--- src/rtl/spike_event_encoder_if.sv ---
// Shared system clock and asynchronous active-low reset for the neural-network blocks.
interface system_if;
    logic clk;
    logic reset;
    modport nn (input clk, input reset);
endinterface

--- src/rtl/spike_event_encoder.sv ---
// Small first-word-fall-through FIFO; head_dat is meaningful whenever empty is low.
// Latency: a push is visible at the head one cycle later.
// Backpressure: the caller must only push while not full, or while popping in the same cycle.
module spike_event_fifo #(
    parameter int WIDTH = 8,
    parameter int DEPTH = 8
) (
    input  logic             clk,
    input  logic             rst_n,
    input  logic             push_vld,
    input  logic [WIDTH-1:0] push_dat,
    input  logic             pop_rdy,
    output logic [WIDTH-1:0] head_dat,
    output logic             full,
    output logic             empty
);
    localparam int PW = $clog2(DEPTH);

    logic [WIDTH-1:0] mem [DEPTH];
    logic [PW-1:0]    wr_ptr;
    logic [PW-1:0]    rd_ptr;
    logic [PW:0]      count;

    always_ff @(posedge clk or negedge rst_n) begin
        if (!rst_n) begin
            wr_ptr <= '0;
            rd_ptr <= '0;
            count  <= '0;
        end else begin
            if (push_vld) wr_ptr <= wr_ptr + 1'b1;
            if (pop_rdy)  rd_ptr <= rd_ptr + 1'b1;
            if (push_vld && !pop_rdy)      count <= count + 1'b1;
            else if (!push_vld && pop_rdy) count <= count - 1'b1;
        end
    end

    always_ff @(posedge clk) begin
        if (push_vld) mem[wr_ptr] <= push_dat;
    end

    assign head_dat = mem[rd_ptr];
    assign full     = (count == (PW+1)'(DEPTH));
    assign empty    = (count == '0);
endmodule

// Turns per-column spike edges into (address, timestamp) events via round-robin arbitration.
// Latency: pending at the detecting edge, event visible after the following edge.
// Backpressure: full FIFO stalls grants; spikes colliding with a held pending bit are counted as drops.
module spike_event_encoder #(
    parameter  int NUM_COLS   = 1,
    parameter  int FIFO_DEPTH = 8,
    parameter  int TS_WIDTH   = 16,
    localparam int AW         = (NUM_COLS > 1) ? $clog2(NUM_COLS) : 1
) (
    system_if.nn                sys_if,
    input  logic                spike_input [NUM_COLS],
    output logic                event_valid,
    input  logic                event_ready,
    output logic [AW-1:0]       event_address,
    output logic [TS_WIDTH-1:0] event_timestamp,
    input  logic                drop_clear,
    output logic [15:0]         drop_count,
    output logic                overflow
);
    typedef struct packed {
        logic [AW-1:0]       addr;
        logic [TS_WIDTH-1:0] ts;
    } event_t;

    logic [NUM_COLS-1:0] prev;
    logic [NUM_COLS-1:0] pending;
    logic [NUM_COLS-1:0] rise;
    logic [NUM_COLS-1:0] grant_oh;
    logic [TS_WIDTH-1:0] ts_cnt;
    logic [TS_WIDTH-1:0] ts_cap [NUM_COLS];
    logic [AW-1:0]       rr_ptr;
    logic [AW-1:0]       grant_col;
    logic [AW-1:0]       cand;
    logic                grant_vld;
    logic                fifo_full;
    logic                fifo_empty;
    logic                pop;
    logic [31:0]         n_drop;
    logic [31:0]         drop_sum;
    event_t              push_ev;
    event_t              head;

    assign event_valid = !fifo_empty;
    assign pop         = event_valid && event_ready;

    always_comb begin
        rise = '0;
        for (int c = 0; c < NUM_COLS; c++) rise[c] = spike_input[c] & ~prev[c];
    end

    // A full FIFO can still accept a grant when its head leaves on the same edge.
    always_comb begin
        grant_vld = 1'b0;
        grant_col = '0;
        grant_oh  = '0;
        cand      = '0;
        if (!fifo_full || pop) begin
            for (int k = 0; k < NUM_COLS; k++) begin
                cand = AW'((int'(rr_ptr) + k) % NUM_COLS);
                if (!grant_vld && pending[cand]) begin
                    grant_vld      = 1'b1;
                    grant_col      = cand;
                    grant_oh[cand] = 1'b1;
                end
            end
        end
    end

    always_comb begin
        n_drop = '0;
        for (int c = 0; c < NUM_COLS; c++) begin
            if (rise[c] && pending[c] && !grant_oh[c]) n_drop = n_drop + 32'd1;
        end
        drop_sum = {16'd0, drop_count} + n_drop;
    end

    always_ff @(posedge sys_if.clk or negedge sys_if.reset) begin
        if (!sys_if.reset) begin
            prev       <= '0;
            pending    <= '0;
            rr_ptr     <= '0;
            ts_cnt     <= '0;
            drop_count <= '0;
            overflow   <= 1'b0;
            for (int c = 0; c < NUM_COLS; c++) ts_cap[c] <= '0;
        end else begin
            ts_cnt <= ts_cnt + 1'b1;
            // A spike arriving as its column is granted simply re-arms the slot.
            for (int c = 0; c < NUM_COLS; c++) begin
                prev[c] <= spike_input[c];
                if (rise[c] && (!pending[c] || grant_oh[c])) begin
                    pending[c] <= 1'b1;
                    ts_cap[c]  <= ts_cnt;
                end else if (grant_oh[c]) begin
                    pending[c] <= 1'b0;
                end
            end
            if (grant_vld) rr_ptr <= (int'(grant_col) == NUM_COLS - 1) ? '0 : grant_col + 1'b1;
            if (drop_clear) begin
                drop_count <= '0;
                overflow   <= 1'b0;
            end else if (n_drop != 32'd0) begin
                drop_count <= (drop_sum > 32'h0000_FFFF) ? 16'hFFFF : drop_sum[15:0];
                overflow   <= 1'b1;
            end
        end
    end

    assign push_ev.addr = grant_col;
    assign push_ev.ts   = ts_cap[grant_col];

    spike_event_fifo #(
        .WIDTH ($bits(event_t)),
        .DEPTH (FIFO_DEPTH)
    ) u_fifo (
        .clk      (sys_if.clk),
        .rst_n    (sys_if.reset),
        .push_vld (grant_vld),
        .push_dat (push_ev),
        .pop_rdy  (pop),
        .head_dat (head),
        .full     (fifo_full),
        .empty    (fifo_empty)
    );

    assign event_address   = event_valid ? head.addr : '0;
    assign event_timestamp = event_valid ? head.ts   : '0;
endmodule

--- src/flat_wrapper.sv ---
// flat-port wrapper written by rule: the top's interface ports become plain ports
module spike_event_encoder_flat 
#(
    parameter  int NUM_COLS   = 1,
    parameter  int FIFO_DEPTH = 8,
    parameter  int TS_WIDTH   = 16,
    localparam int AW         = (NUM_COLS > 1) ? $clog2(NUM_COLS) : 1
)
  (spike_input, event_valid, event_ready, event_address, event_timestamp, drop_clear, drop_count, overflow, sys_if_clk, sys_if_reset);
  system_if sys_if_i ();
  input  logic spike_input[NUM_COLS];
  output logic event_valid;
  input  logic event_ready;
  output logic [AW-1:0] event_address;
  output logic [TS_WIDTH-1:0] event_timestamp;
  input  logic drop_clear;
  output logic [15:0] drop_count;
  output logic overflow;
  input wire logic [$bits(sys_if_i.clk)-1:0] sys_if_clk;
  input wire logic [$bits(sys_if_i.reset)-1:0] sys_if_reset;
  assign sys_if_i.clk = sys_if_clk;
  assign sys_if_i.reset = sys_if_reset;
  spike_event_encoder #(.NUM_COLS(NUM_COLS), .FIFO_DEPTH(FIFO_DEPTH), .TS_WIDTH(TS_WIDTH)) u_core (.sys_if(sys_if_i), .spike_input(spike_input), .event_valid(event_valid), .event_ready(event_ready), .event_address(event_address), .event_timestamp(event_timestamp), .drop_clear(drop_clear), .drop_count(drop_count), .overflow(overflow));
endmodule
--- config.mk ---
export PLATFORM = asap7
export DESIGN_NAME = spike_event_encoder_flat
export DESIGN_NICKNAME = d
export VERILOG_FILES = /design/src/rtl/spike_event_encoder_if.sv /design/src/rtl/spike_event_encoder.sv /design/src/flat_wrapper.sv
export SDC_FILE = /design/constraint.sdc
export NUM_CORES = 1
export LEC_CHECK = 0
export BUFFER_PORTS_ARGS = -buffer_cell BUFx4_ASAP7_75t_R
export CAP_MARGIN = 20
export CORE_ASPECT_RATIO = 0.7
export CORE_MARGIN = 1
export CORE_UTILIZATION = 35
export CORNER = TC
export CTS_CLUSTER_SIZE = 24
export DETAILED_ROUTE_END_ITERATION = 8
export GPL_ROUTABILITY_DRIVEN = 0
export PLACE_DENSITY_LB_ADDON = 0.12
export RECOVER_POWER = 100
export SLEW_MARGIN = 20
export SYNTH_ARGS = -nofsm -noshare
export SYNTH_HDL_FRONTEND = slang
export SYNTH_SLANG_ARGS = --single-unit
--- constraint.sdc ---
# times in ps, capacitances in fF
create_clock -name sys_if_clk -period 488 [get_ports sys_if_clk]
set_input_delay 73.2 -clock sys_if_clk [delete_from_list [all_inputs] [get_ports sys_if_clk]]
set_output_delay 73.2 -clock sys_if_clk [all_outputs]
set_load 3 [all_outputs]
* Yosys cells after proc, flatten, opt, wreduce, memory -nomap -nowiden
Memories as Yosys holds them, arrays and structs flattened. Index checks and enable logic that the tools add are counted.
Storage, ports and cells: register bits 61, bits in writable memories 128, input port bits 5, memories 1
Memories:
- u_core.u_fifo.mem | depth 8, bits a word 16, rd ports 1, clocked after memory_dff 0, wr ports 1, line spike_event_encoder.sv:19 | logic [WIDTH-1:0] mem [DEPTH];
Operators by class: add/sub/neg operators 6, $lt $le $gt $ge 1, eq/ne operators 1, multiplexer cells 16, bitwise logic cells 2, reductions and logical operators 18
Operators by type and width (count):
- $mux W16 | 4
- $gt A32 B16 Y1 const B | 1
- $reduce_bool A32 Y1 | 1
- $add A16 B1 Y17 | 1
- $add A16 B1 Y16 const B | 1
- $mux W1 | 10
- $mux W4 | 2
- $add A3 B1 Y3 const B | 2
- $logic_and A1 B1 Y1 | 6
- $reduce_bool A2 Y1 | 3
- $logic_not A1 Y1 | 5
- $add A4 B1 Y4 const B | 1
- $eq A4 B4 Y1 const B | 1
- $logic_not A4 Y1 | 1
- $sub A4 B1 Y4 const B | 1
- $logic_or A1 B1 Y1 | 2
- $and A1 B1 Y1 | 1
- $not A1 Y1 | 1

* Depth between registers and ports, before layout
Gate-level depths: netlist of the first run.
depth in word-level cells 13, depth in mapped cells 12, depth with buffers taken out 11

* Cells and area by module
Synthesis of the first run repeated with hierarchy kept, for this count alone.
Unflattened totals: cells, all modules 1000, area total of the unflattened synthesis 136.294 um^2
By module, submodules not included:
- spike_event_fifo | instances 1, cells an instance 744, area each 98.007 um^2
- spike_event_encoder | instances 1, cells an instance 256, area each 38.287 um^2

* Least setup slack after synthesis of the first run
OpenSTA, ideal clock, no wires.
path kind register -> register, start point register u_core.u_fifo.count[0], end point register u_core.u_fifo.count[3], library setup time 19.4 ps, data arrival time 345.6 ps, slack 123.0 ps, cell stages (with the launch flop) 12, buffers on the path 0, period minus slack after synthesis 365.0 ps, cell sequence DFFASRHQNx1 -> AND4x1 -> NOR2x1 -> OR2x2 -> FAx1 -> INVx1 -> FAx1 -> INVx1 -> AND3x1 -> OA33x2 -> INVx1 -> AO21x1
Between the ends: longest elaborated chain between the ends 8, elaborated cells between the ends (all ways) 16, classes of those cells 2 x add/sub; 1 x eq/ne; 3 x mux; 10 x reduce/logical
RTL lines:
- from (decl) | line spike_event_encoder.sv:22 | logic [PW:0] count;
- from (signal assigned) | line spike_event_encoder.sv:32 | if (push_vld && !pop_rdy) count <= count + 1'b1;
- from (signal assigned) | line spike_event_encoder.sv:33 | else if (!push_vld && pop_rdy) count <= count - 1'b1;
- $logic_not A4 Y1 | line spike_event_encoder.sv:43 | assign empty = (count == '0);
- $logic_not A1 Y1 | line spike_event_encoder.sv:88 | assign event_valid = !fifo_empty;
- $logic_and A1 B1 Y1 | line spike_event_encoder.sv:89 | assign pop = event_valid && event_ready;
- $logic_or A1 B1 Y1 | line spike_event_encoder.sv:102 | if (!fifo_full || pop) begin
- $mux W1 | line spike_event_encoder.sv:102
- $logic_not A1 Y1 | line spike_event_encoder.sv:33
- $logic_and A1 B1 Y1 | line spike_event_encoder.sv:33
- $reduce_bool A2 Y1 (no source line)
Parallel ways exist; a longest one is shown, timed or not. The select of a mux whose other input is x is not followed. A chain may end at the register's enable or synchronous reset.

* Worst setup path in the final report of the first run
start point register u_core.u_fifo.rd_ptr[0], end point output event_timestamp[12]
Between the ends: longest elaborated chain between the ends 2
RTL lines:
- from (decl) | line spike_event_encoder.sv:21 | logic [PW-1:0] rd_ptr;
- from (signal assigned) | line spike_event_encoder.sv:31 | if (pop_rdy) rd_ptr <= rd_ptr + 1'b1;
- $mem_v2 Z8 W16
- $mux W16 | line spike_event_encoder.sv:172 | assign event_timestamp = event_valid ? head.ts : '0;
- to (decl) | line flat_wrapper.sv:15 | output logic [TS_WIDTH-1:0] event_timestamp;
No other way between the ends.

==> results.sh, run 1 <==
export IMPL_skew_ps=6.14
export IMPL_final_nets=1051
export IMPL_synthArstFlopShare=0.323
export IMPL_start_util=0.354
export IMPL_dpl_cell_area_um2=139
export IMPL_clockRootBuffer="BUFx8"
export IMPL_avgRoutedWirePerCell_um=2.54
export IMPL_grt_max_degree=85
export IMPL_syn_to_final_growth_pct=11.0
export IMPL_synth_seq_cells=189
export IMPL_criticalPathCategory="reg -> out"
export IMPL_path_buf_inv=2
export IMPL_via_count=8899
export IMPL_synth_cells=987
export IMPL_cts_sinks=189
export IMPL_grt_pass1_vias=7802
export IMPL_p_per_area_nw_per_um2=15300
export IMPL_relSlewSlack=0.0766
export IMPL_numCtsBuffers=17
export IMPL_start_kind="register"
export IMPL_drive_gt1_frac=0.272
export IMPL_die_h_um=18.3
export IMPL_ctsLongestPathBuffers=2
export IMPL_hold_path_depth=2
export IMPL_dr_pass1_iters=3
export IMPL_reg2reg_slack_ps=81
export IMPL_avgSynthCellArea_um2=0.135
export IMPL_routed_wl_um=2990
export IMPL_row_count=60
export IMPL_crit_fanout=84
export IMPL_final_area_um2=148
export IMPL_combPwrFrac=0.387
export IMPL_hp_start="drop_clear"
export IMPL_critPathArrivalTime_ps=391
export IMPL_finalSetupViolations=0
export IMPL_grt_remaining_overflow=0
export IMPL_tns_ps=0
export IMPL_grt_pass1_wl_um=4520
export IMPL_p_leak_nw=120
export IMPL_cp_end_kind="primary output"
export IMPL_synth_seq_area_share=0.452
export IMPL_min_period_ps=464
export IMPL_min_path_type="in -> reg"
export IMPL_switchingPower_uw=806
export IMPL_clkPwrFrac=0.221
export IMPL_required_ps=415
export IMPL_p_int_mw=1.46
export IMPL_seqPwrFrac=0.392
export IMPL_fin_crit_sh=0.951
export IMPL_reg2reg_from="u_core.u_fifo.count[2]"
export IMPL_slowest_delay_ps=75
export IMPL_global_route_usage_total=0.0788
export IMPL_run_status="completed"
export IMPL_clkTransAtPathRegs_ps=16
export IMPL_core_area_um2=378
export IMPL_vias_per_cell=7.56
export IMPL_hold_viol_final=0
export IMPL_die_w_um=25.4
export IMPL_fp_dieArea_um2=465
export IMPL_diodes=0
export IMPL_synth_top_flop_cell="DFFHQNx1"
export IMPL_cts_tree="done"
export IMPL_fmax_mhz=2160
export IMPL_io_pins=40
export IMPL_ys_types=33
export IMPL_slew_viol_final=0
export IMPL_drt_initial_drc_count=133
export IMPL_yosysWarnings=1
export IMPL_io_buffers=38
export IMPL_worst_r2r_path_depth=5
export IMPL_hpwl_um=1890
export IMPL_p_sw_frac=0.356
export IMPL_final_util=0.392
export IMPL_path_delay_family="simple AND/OR/NAND/NOR gates"
export IMPL_drtAntennaViolNets=0
export IMPL_max_vdd_ir_drop_mv=6.13
export IMPL_cap_violations=0
export IMPL_tightest_slew_ps=296
export IMPL_drc_errors=0
export IMPL_cp_cell_sequence="BUFx10 -> NAND2x1 -> OA211x2 -> OR3x1 -> AND3x1 -> BUFx4"
export IMPL_reg2reg_to="u_core.u_fifo.mem[3][4]"
export IMPL_syn_cell_area_um2=134
export IMPL_whs_endpoint="u_core.drop_count[6]"
export IMPL_rsz0062_at_grt="no"
export IMPL_h_tree_depth=4
export IMPL_cp_slowest_cell="DFFASRHQNx1"
export IMPL_clock_latency_ps=81
[final cells by class]
type	count	area (um2)
Clock inverter	14	3.09
Sequential cell	189	60.4
Multi-Input combinational cell	615	62.9
Clock buffer	18	5.74
Inverter	102	4.48
Tap cell	120	3.50
Timing Repair Buffer	57	5.45
Fill cell	1904	230
Tie cell	62	2.71
[synth_stat cells, types with 2 or more instances]
cell	n	share of area
AND2x2	42	0.027
AND3x1	97	0.063
AND5x1	2	0.0017
AO21x1	11	0.0072
AOI211x1	2	0.0026
AOI21x1	105	0.092
BUFx2	64	0.035
BUFx3	15	0.0098
DFFASRHQNx1	61	0.17
DFFHQNx1	128	0.28
FAx1	2	0.0031
INVx1	101	0.033
NAND2x1	116	0.076
NOR2x1	8	0.0052
NOR3x1	2	0.0024
OA211x2	72	0.063
OA21x2	51	0.039
OAI21x1	10	0.0087
OR2x2	9	0.0059
OR3x1	47	0.031
OR4x1	10	0.0076
OR5x1	7	0.0061
XNOR2x2	7	0.0084
XOR2x2	9	0.011
[worst max path at each step]
stage | start | to | slack, ps | cells past startpoint
global route | u_core.u_fifo.rd_ptr[0] | event_timestamp[8] | 13 | 6
detailed placement | u_core.u_fifo.count[1] | u_core.u_fifo.count[3] | 99 | 11
finish | u_core.u_fifo.rd_ptr[0] | event_timestamp[12] | 24 | 6
CTS | u_core.u_fifo.count[1] | event_timestamp[8] | 32 | 4
global placement | u_core.u_fifo.count[1] | u_core.u_fifo.count[3] | 104 | 11
floorplan | u_core.u_fifo.count[0] | u_core.u_fifo.count[3] | 123 | 11
[power by group through the flow]
stage / clock network (mW) / registers [mW] / logic, mW
2_1_floorplan: 0 / 0.870 / 0.745
3_3_place_gp: 0 / 0.903 / 0.878
3_5_place_dp: 0 / 0.903 / 0.878
4_1_cts: 0.506 / 0.890 / 0.881
5_1_grt: 0.522 / 0.902 / 0.926
6_report: 0.501 / 0.889 / 0.876
[worst register-to-register path, stage delays in order (launching register included)]
cell         delay [ps]
DFFASRHQNx1          88
NAND3x2              42
OA211x2              60
AND3x1              107
BUFx2                67
OA21x2               30
[cells in the final DEF (no fill, tap or decap), types with 2 or more instances in the layout]
| cell | Yosys | final |
|---|---|---|
| BUFx4 | 0 | 37 |
| OA211x2 | 72 | 72 |
| XNOR2x2 | 7 | 7 |
| BUFx2 | 64 | 13 |
| BUFx3 | 15 | 6 |
| AND2x2 | 42 | 42 |
| AOI21x1 | 105 | 105 |
| DFFHQNx1 | 128 | 128 |
| OAI21x1 | 10 | 10 |
| INVx6 | 0 | 2 |
| OR2x2 | 9 | 9 |
| OA21x2 | 51 | 51 |
| OR4x1 | 10 | 10 |
| AO21x1 | 11 | 11 |
| NOR3x1 | 2 | 2 |
| AOI211x1 | 2 | 2 |
| AND5x1 | 2 | 2 |
| NAND2x1 | 116 | 112 |
| AND3x1 | 97 | 98 |
| NOR2x1 | 8 | 8 |
| CKINVDCx6p67 | 0 | 4 |
| INVx1 | 101 | 101 |
| OR3x1 | 47 | 47 |
| FAx1 | 2 | 2 |
| TIEHIx1 | 1 | 61 |
| CKINVDCx8 | 0 | 2 |
| NAND2x2 | 0 | 4 |
| XOR2x2 | 9 | 9 |
| INVx3 | 0 | 3 |
| DFFASRHQNx1 | 61 | 61 |
| OR5x1 | 7 | 7 |
| BUFx16f | 0 | 16 |
[repair_timing]
action / in CTS / in global routing
endpoints found under the setup margin: 0 / 1
resized for setup: 0 / 6
hold endpoints to repair: 0 / 1
hold buffers: 0 / 1
setup buffers: 0 / 0
[layer usage]
metal  vias to the layer above  share of wire  global-route usage  wire, um
M4                          66          0.052              0.0204       155
M7                           -              0                   0         0
M2                        5146           0.50               0.216      1490
M6                           0              0                   0         0
M5                           2          0.017              0.0161        51
M1                        3362              -                   -         -
M3                         323           0.43               0.136      1300
[flip-flops by register name, indices dropped and copies added (netlist names)]
signal                cells
u_core.u_fifo.mem       128
u_core.drop_count        16
u_core.overflow           1
u_core.ts_cnt            16
u_core.u_fifo.count       4
u_core.u_fifo.rd_ptr      3
u_core.u_fifo.wr_ptr      3
u_core.pending            1
u_core.ts_cap            16
u_core.prev               1
[logic make-up after synthesis]
kind of cell	after synthesis	synth area share
AOI/OAI and AO/OA	253	0.215
xor gates and xnor gates	17	0.0205
adders and majority gates	2	0.00305
buffers and inverters	181	0.0782
DFF	189	0.452
other	2	0.000655
and+or+nand+nor	343	0.230
[per-stage QoR]
step                std cells  power, mW  worst slack (ps)  hold WS (ps)
floorplan                1047       1.62               123          51.5
global placement         1144       1.78               104          52.7
detailed placement       1144       1.78              99.4          53.0
CTS                      1176       2.28              31.7          1.03
global route             1177       2.35              13.3          11.3
finish                   1177       2.27              24.0          13.1
(Power assumes the default switching activity.)
==> inputs of run 2 (changes only) <==
Settings changed: ABC_AREA from default to 1, CTS_CLUSTER_SIZE 24 to 8.
==> results.sh, run 2 <==
export IMPL_path_buf_inv=4
export IMPL_synth_seq_area_share=0.466
export IMPL_avgSynthCellArea_um2=0.143
export IMPL_yosysWarnings=1
export IMPL_clockRootBuffer="BUFx8"
export IMPL_synthTopCellsByCount="OA21x2, NAND2x1, DFFHQNx1"
export IMPL_cts_sinks=189
export IMPL_grt_max_degree=62
export IMPL_cts_setup_buffers=0
export IMPL_layout_cells_non_filler=1117
export IMPL_multi_input_area_um2=61.0
export IMPL_ys_types=33
export IMPL_routed_wl_um=2650
export IMPL_numCtsBuffers=17
export IMPL_row_count=59
export IMPL_crit_top_cell="BUFx3"
export IMPL_min_path_type="in -> reg"
export IMPL_path_delay_family="buffers and inverters"
export IMPL_required_ps=415
export IMPL_tightest_slew_ps=332
export IMPL_synth_top_flop_cell="DFFHQNx1"
export IMPL_hold_viol_final=0
export IMPL_run_status="complete, but fails checks"
export IMPL_ctsLongestPathBuffers=2
export IMPL_cap_violations=0
export IMPL_yosys_area_top_type="DFFHQNx1"
export IMPL_seqPwrFrac=0.372
export IMPL_start_kind="register"
export IMPL_n_fill_cell=1807
export IMPL_fin_crit_sh=0.946
export IMPL_final_cell_mix="OA21x2, NAND2x1, DFFHQNx1"
export IMPL_slew_viol_final=91
export IMPL_via_count=7988
export IMPL_start_util=0.354
export IMPL_p_leak_nw=111
export IMPL_final_util=0.392
export IMPL_grt_pass1_wl_um=4010
export IMPL_slowest_delay_ps=74
export IMPL_relSlewSlack=-0.0380
export IMPL_synth_most_common_cell="OA21x2"
export IMPL_syn_cell_area_um2=130
export IMPL_max_vdd_ir_drop_mv=3.62
export IMPL_global_route_usage_total=0.0729
export IMPL_finalSetupViolations=0
export IMPL_cp_cell_sequence="BUFx3 -> INVx1 -> BUFx3 -> OR3x1 -> OA211x2 -> AOI221x1 -> BUFx4"
export IMPL_rsz0062_at_grt="no"
export IMPL_core_area_um2=366
export IMPL_largest_reg_flops=128
export IMPL_drtAntennaViolNets=0
export IMPL_vias_per_cell=7.15
export IMPL_switchingPower_uw=725
export IMPL_critPathArrivalTime_ps=388
export IMPL_clkPwrFrac=0.216
export IMPL_diodes=0
export IMPL_criticalPathCategory="reg -> out"
export IMPL_io_buffers=38
export IMPL_p_per_area_nw_per_um2=16100
export IMPL_synth_area_leaders="DFFHQNx1, DFFASRHQNx1, OA21x2"
export IMPL_min_period_ps=462
export IMPL_dr_pass1_iters=3
export IMPL_post_place_ws_ps=106
export IMPL_synth_seq_cells=189
export IMPL_synth_cells=906
export IMPL_cts_tree="done"
export IMPL_layout_commonest_cell="OA21x2"
export IMPL_crit_fanout=24
export IMPL_fmax_mhz=2170
export IMPL_clock_latency_ps=81
export IMPL_cp_end_kind="primary output"
export IMPL_final_seq_area_um2=60.4
export IMPL_io_pins=40
export IMPL_violations="slew limit"
export IMPL_skew_ps=7.89
export IMPL_drt_initial_drc_count=140
export IMPL_combPwrFrac=0.412
export IMPL_die_h_um=18.1
export IMPL_dp_cells=1084
export IMPL_die_w_um=25.0
export IMPL_synth_top_cell_area_share=0.288
export IMPL_grt_remaining_overflow=0
export IMPL_cp_slowest_cell="DFFASRHQNx1"
export IMPL_p_int_mw=1.58
export IMPL_tns_ps=0
export IMPL_grt_pass1_vias=7099
export IMPL_synthArstFlopShare=0.323
export IMPL_h_tree_depth=4
export IMPL_fin_ws_ps=26.4
export IMPL_fp_dieArea_um2=452
export IMPL_hpwl_um=1640
export IMPL_final_nets=993
export IMPL_drive_gt1_frac=0.326
export IMPL_largest_register="u_core.u_fifo.mem"
export IMPL_avgRoutedWirePerCell_um=2.37
export IMPL_syn_to_final_growth_pct=10.6
export IMPL_p_sw_frac=0.314
export IMPL_clkTransAtPathRegs_ps=14
export IMPL_drc_errors=0
==> run 2: area by class of cell <==
cell class / count / area share
Sequential cell: 189 / 0.422
Tap cell: 118 / 0.0240
Tie cell: 62 / 0.0189
Clock inverter: 2 / 0.00102
Multi-Input combinational cell: 594 / 0.426
Timing Repair Buffer: 54 / 0.0359
Inverter: 68 / 0.0208
Clock buffer: 30 / 0.0518
==> run 2: final timing paths <==
check | from | endpoint | slack [ps] | cells past startpoint
setup / recovery | u_core.u_fifo.rd_ptr[0] | event_timestamp[14] | 26 | 7
hold / removal | spike_input | u_core.prev | 21 | 2
setup reg to reg | u_core.u_fifo.count[2] | u_core.u_fifo.mem[5][10] | 58 | 6
hold reg to reg | u_core.ts_cnt[0] | u_core.ts_cnt[0] | 65 | 0
max in group asynchronous | sys_if_reset | u_core.ts_cap[7] | 363 | 1
min in group asynchronous | sys_if_reset | u_core.u_fifo.count[2] | 35 | 1
==> run 2: logic make-up after synthesis <==
group           Yosys count  synth area share
simple gates            246             0.180
buf+inv                 121            0.0589
fa+ha+maj                 2           0.00315
compound gates          319             0.257
other cells               2          0.000675
xor+xnor                 27            0.0334
flops                   189             0.466
==> run 2: power by group through the flow <==
stage               Clock (mW)  Combinational, mW  Sequential (mW)
CTS                      0.505              0.964            0.861
floorplan                    0              0.795            0.859
global route             0.519               1.00            0.871
global placement             0              0.958            0.875
detailed placement           0              0.959            0.870
finish                   0.498              0.952            0.859
==> run 2: layer usage <==
metal / wire (um) / GRT usage / share of wire / up-vias
M1: - / - / - / 3101
M2: 1380 / 0.201 / 0.52 / 4602
M3: 1110 / 0.124 / 0.42 / 223
M4: 116 / 0.0210 / 0.044 / 62
M5: 46 / 0.0150 / 0.017 / 0
M6: 0 / 0 / 0 / 0
M7: 0 / 0 / 0 / -
==> run 2: what timing repair did <==
action	4_1_cts	5_1_grt
hold buffers	0	1
gates resized for setup	0	0
endpoints found under the setup margin	0	0
endpoints found under the hold margin	0	1
==> run 2: stage by stage <==
| step | total power, mW | instance area, um2 | hold WS (ps) |
|---|---|---|---|
| finish | 2.31 | 143 | 20.5 |
| global route | 2.39 | 143 | 14.3 |
| CTS | 2.33 | 144 | 0.566 |
| detailed placement | 1.83 | 136 | 61.9 |
| global placement | 1.83 | 136 | 61.8 |
| floorplan | 1.65 | 132 | 52.0 |
==> inputs of run 3 (changes only) <==
Settings changed: REMOVE_ABC_BUFFERS from default to 1.
Clock period 488 ps to 400 ps, I/O delays scaled along.
==> results.sh, run 3 (synthesized netlist as in run 2, its figures left out) <==
export IMPL_run_status="completed"
export IMPL_wl_m2_um=1380
export IMPL_hold_viol_final=0
export IMPL_final_area_um2=145
export IMPL_finalSetupViolations=0
export IMPL_dpl_cell_area_um2=137
export IMPL_drtAntennaViolNets=0
export IMPL_grt_pass1_wl_um=4050
export IMPL_multi_input_area_um2=61.3
export IMPL_cp_cell_sequence="BUFx3 -> NOR2x2 -> INVx4 -> BUFx6f -> OA21x2 -> OA21x2 -> AOI221x1 -> BUFx5"
export IMPL_min_period_ps=385
export IMPL_largest_reg_flops=128
export IMPL_avgRoutedWirePerCell_um=2.37
export IMPL_crit_top_cell="OA21x2"
export IMPL_hold_path_depth=2
export IMPL_fin_crit_sh=0.963
export IMPL_drc_errors=0
export IMPL_path_delay_family="buffers and inverters"
export IMPL_criticalPathCategory="reg -> out"
export IMPL_cts_sinks=189
export IMPL_io_pins=40
export IMPL_reg2reg_to="u_core.u_fifo.mem[0][14]"
export IMPL_final_seq_area_um2=60.4
export IMPL_path_buf_inv=4
export IMPL_global_route_usage_total=0.0731
export IMPL_h_tree_depth=4
export IMPL_numCtsBuffers=17
export IMPL_grt_remaining_overflow=0
export IMPL_clock_latency_ps=83
export IMPL_clockRootBuffer="BUFx8"
export IMPL_power_mw=2.84
export IMPL_dp_cells=1090
export IMPL_dr_wl_m4_um=127
export IMPL_whs_endpoint="u_core.prev"
export IMPL_cp_end_kind="primary output"
export IMPL_hpwl_um=1690
export IMPL_layout_cells_non_filler=1134
export IMPL_slowest_delay_ps=62
export IMPL_crit_fanout=8
export IMPL_clkTransAtPathRegs_ps=15
export IMPL_grt_max_degree=62
export IMPL_reg2reg_slack_ps=18
export IMPL_routed_wl_um=2690
export IMPL_holdWs_ps=7.57
export IMPL_reg2reg_from="u_core.u_fifo.count[1]"
export IMPL_cp_slowest_cell="DFFASRHQNx1"
export IMPL_final_util=0.398
export IMPL_row_count=59
export IMPL_layout_commonest_cell="OA21x2"
export IMPL_relSlewSlack=0.0712
export IMPL_hp_start="spike_input"
export IMPL_fp_dieArea_um2=452
export IMPL_slew_viol_final=0
export IMPL_required_ps=340
export IMPL_route_m3_wl_um=1130
export IMPL_cts_tree="done"
export IMPL_diodes=0
export IMPL_n_fill_cell=1774
export IMPL_rsz0062_at_grt="yes"
export IMPL_final_nets=1010
export IMPL_io_buffers=38
export IMPL_worst_r2r_path_depth=10
export IMPL_core_area_um2=366
export IMPL_largest_register="u_core.u_fifo.mem"
export IMPL_p_per_area_nw_per_um2=19500
export IMPL_fmax_mhz=2600
export IMPL_start_util=0.354
export IMPL_drive_gt1_frac=0.348
export IMPL_syn_to_final_growth_pct=12.3
export IMPL_grt_pass1_vias=7056
export IMPL_critPathArrivalTime_ps=325
export IMPL_p_leak_nw=114
export IMPL_tightest_slew_ps=297
export IMPL_die_h_um=18.1
export IMPL_dr_pass1_iters=3
export IMPL_crit_cells=8
export IMPL_final_cell_mix="OA21x2, NAND2x1, DFFHQNx1"
export IMPL_max_vdd_ir_drop_mv=4.91
export IMPL_start_kind="register"
export IMPL_cap_violations=0
export IMPL_min_path_type="in -> reg"
export IMPL_skew_ps=9.00
export IMPL_ctsLongestPathBuffers=2
export IMPL_die_w_um=25.0
export IMPL_via_count=8175
export IMPL_drt_initial_drc_count=137
export IMPL_vias_per_cell=7.21
==> run 3: changes by cell type in the layout (fill, tap and decap cells not counted), sizes merged <==
cell / change
INV: +3
BUF: +13
CKINVDC: +1
==> run 3: worst max path at each step <==
stage / startpoint / endpoint / slack (ps)
6_report: u_core.u_fifo.rd_ptr[0] / event_timestamp[12] / 15
5_1_grt: u_core.u_fifo.rd_ptr[1] / event_timestamp[12] / -1
4_1_cts: u_core.u_fifo.rd_ptr[0] / event_timestamp[10] / -4
3_5_place_dp: u_core.u_fifo.count[0] / u_core.u_fifo.count[3] / 50
3_3_place_gp: u_core.u_fifo.count[0] / u_core.u_fifo.count[3] / 52
2_1_floorplan: u_core.u_fifo.rd_ptr[0] / event_timestamp[11] / -53
==> run 3: metal layers <==
layer	up-vias	part of all wire	GRT usage
M7	-	0	0
M6	0	0	0
M5	0	0.019	0.0182
M4	61	0.047	0.0165
M3	267	0.42	0.123
M2	4712	0.51	0.205
M1	3135	-	-
==> run 3: what timing repair did <==
item                                    in CTS  in global routing
endpoints found under the setup margin      16                 16
resized for setup                           13                 14
endpoints found under the hold margin        1                  5
setup buffers                                3                  6
hold buffers                                 1                  1
pin swaps                                    0                  1
gates cloned                                 0                  1
==> run 3: through the flow <==
step	worst slack (ps)	setup TNS, ps
4_1_cts	-3.96	-14.5
3_5_place_dp	50.1	0
2_1_floorplan	-53.5	-517
3_3_place_gp	52.2	0
6_report	14.7	0
5_1_grt	-1.22	-1.22
==> run 3: final cells by class <==
| class | instances | share of cell area |
|---|---|---|
| clock buffers | 26 | 0.0458 |
| flip-flops and latches | 189 | 0.415 |
| inverters | 68 | 0.0211 |
| multi-input cells | 594 | 0.422 |
| well taps | 118 | 0.0236 |
| clock inverters | 6 | 0.00511 |
| tie cells | 62 | 0.0186 |
| repair buffers | 71 | 0.0486 |
==> run 3: power by group <==
| group | switching, mW | total [mW] | leakage [nW] | internal, mW |
|---|---|---|---|---|
| registers | 0.153 | 1.05 | 38.7 | 0.895 |
| clock network | 0.232 | 0.585 | 10.9 | 0.353 |
| logic | 0.518 | 1.20 | 64.7 | 0.686 |
==> run 3: worst register-to-register path, stage by stage (launching register included) <==
cell	delay [ps]
DFFASRHQNx1	68
BUFx2	30
NAND2x2	13
NOR2x2	14
AO21x1	27
BUFx2	28
NOR2x1	24
NAND2x1	12
BUFx2	61
NAND2x1	63
OA21x2	27
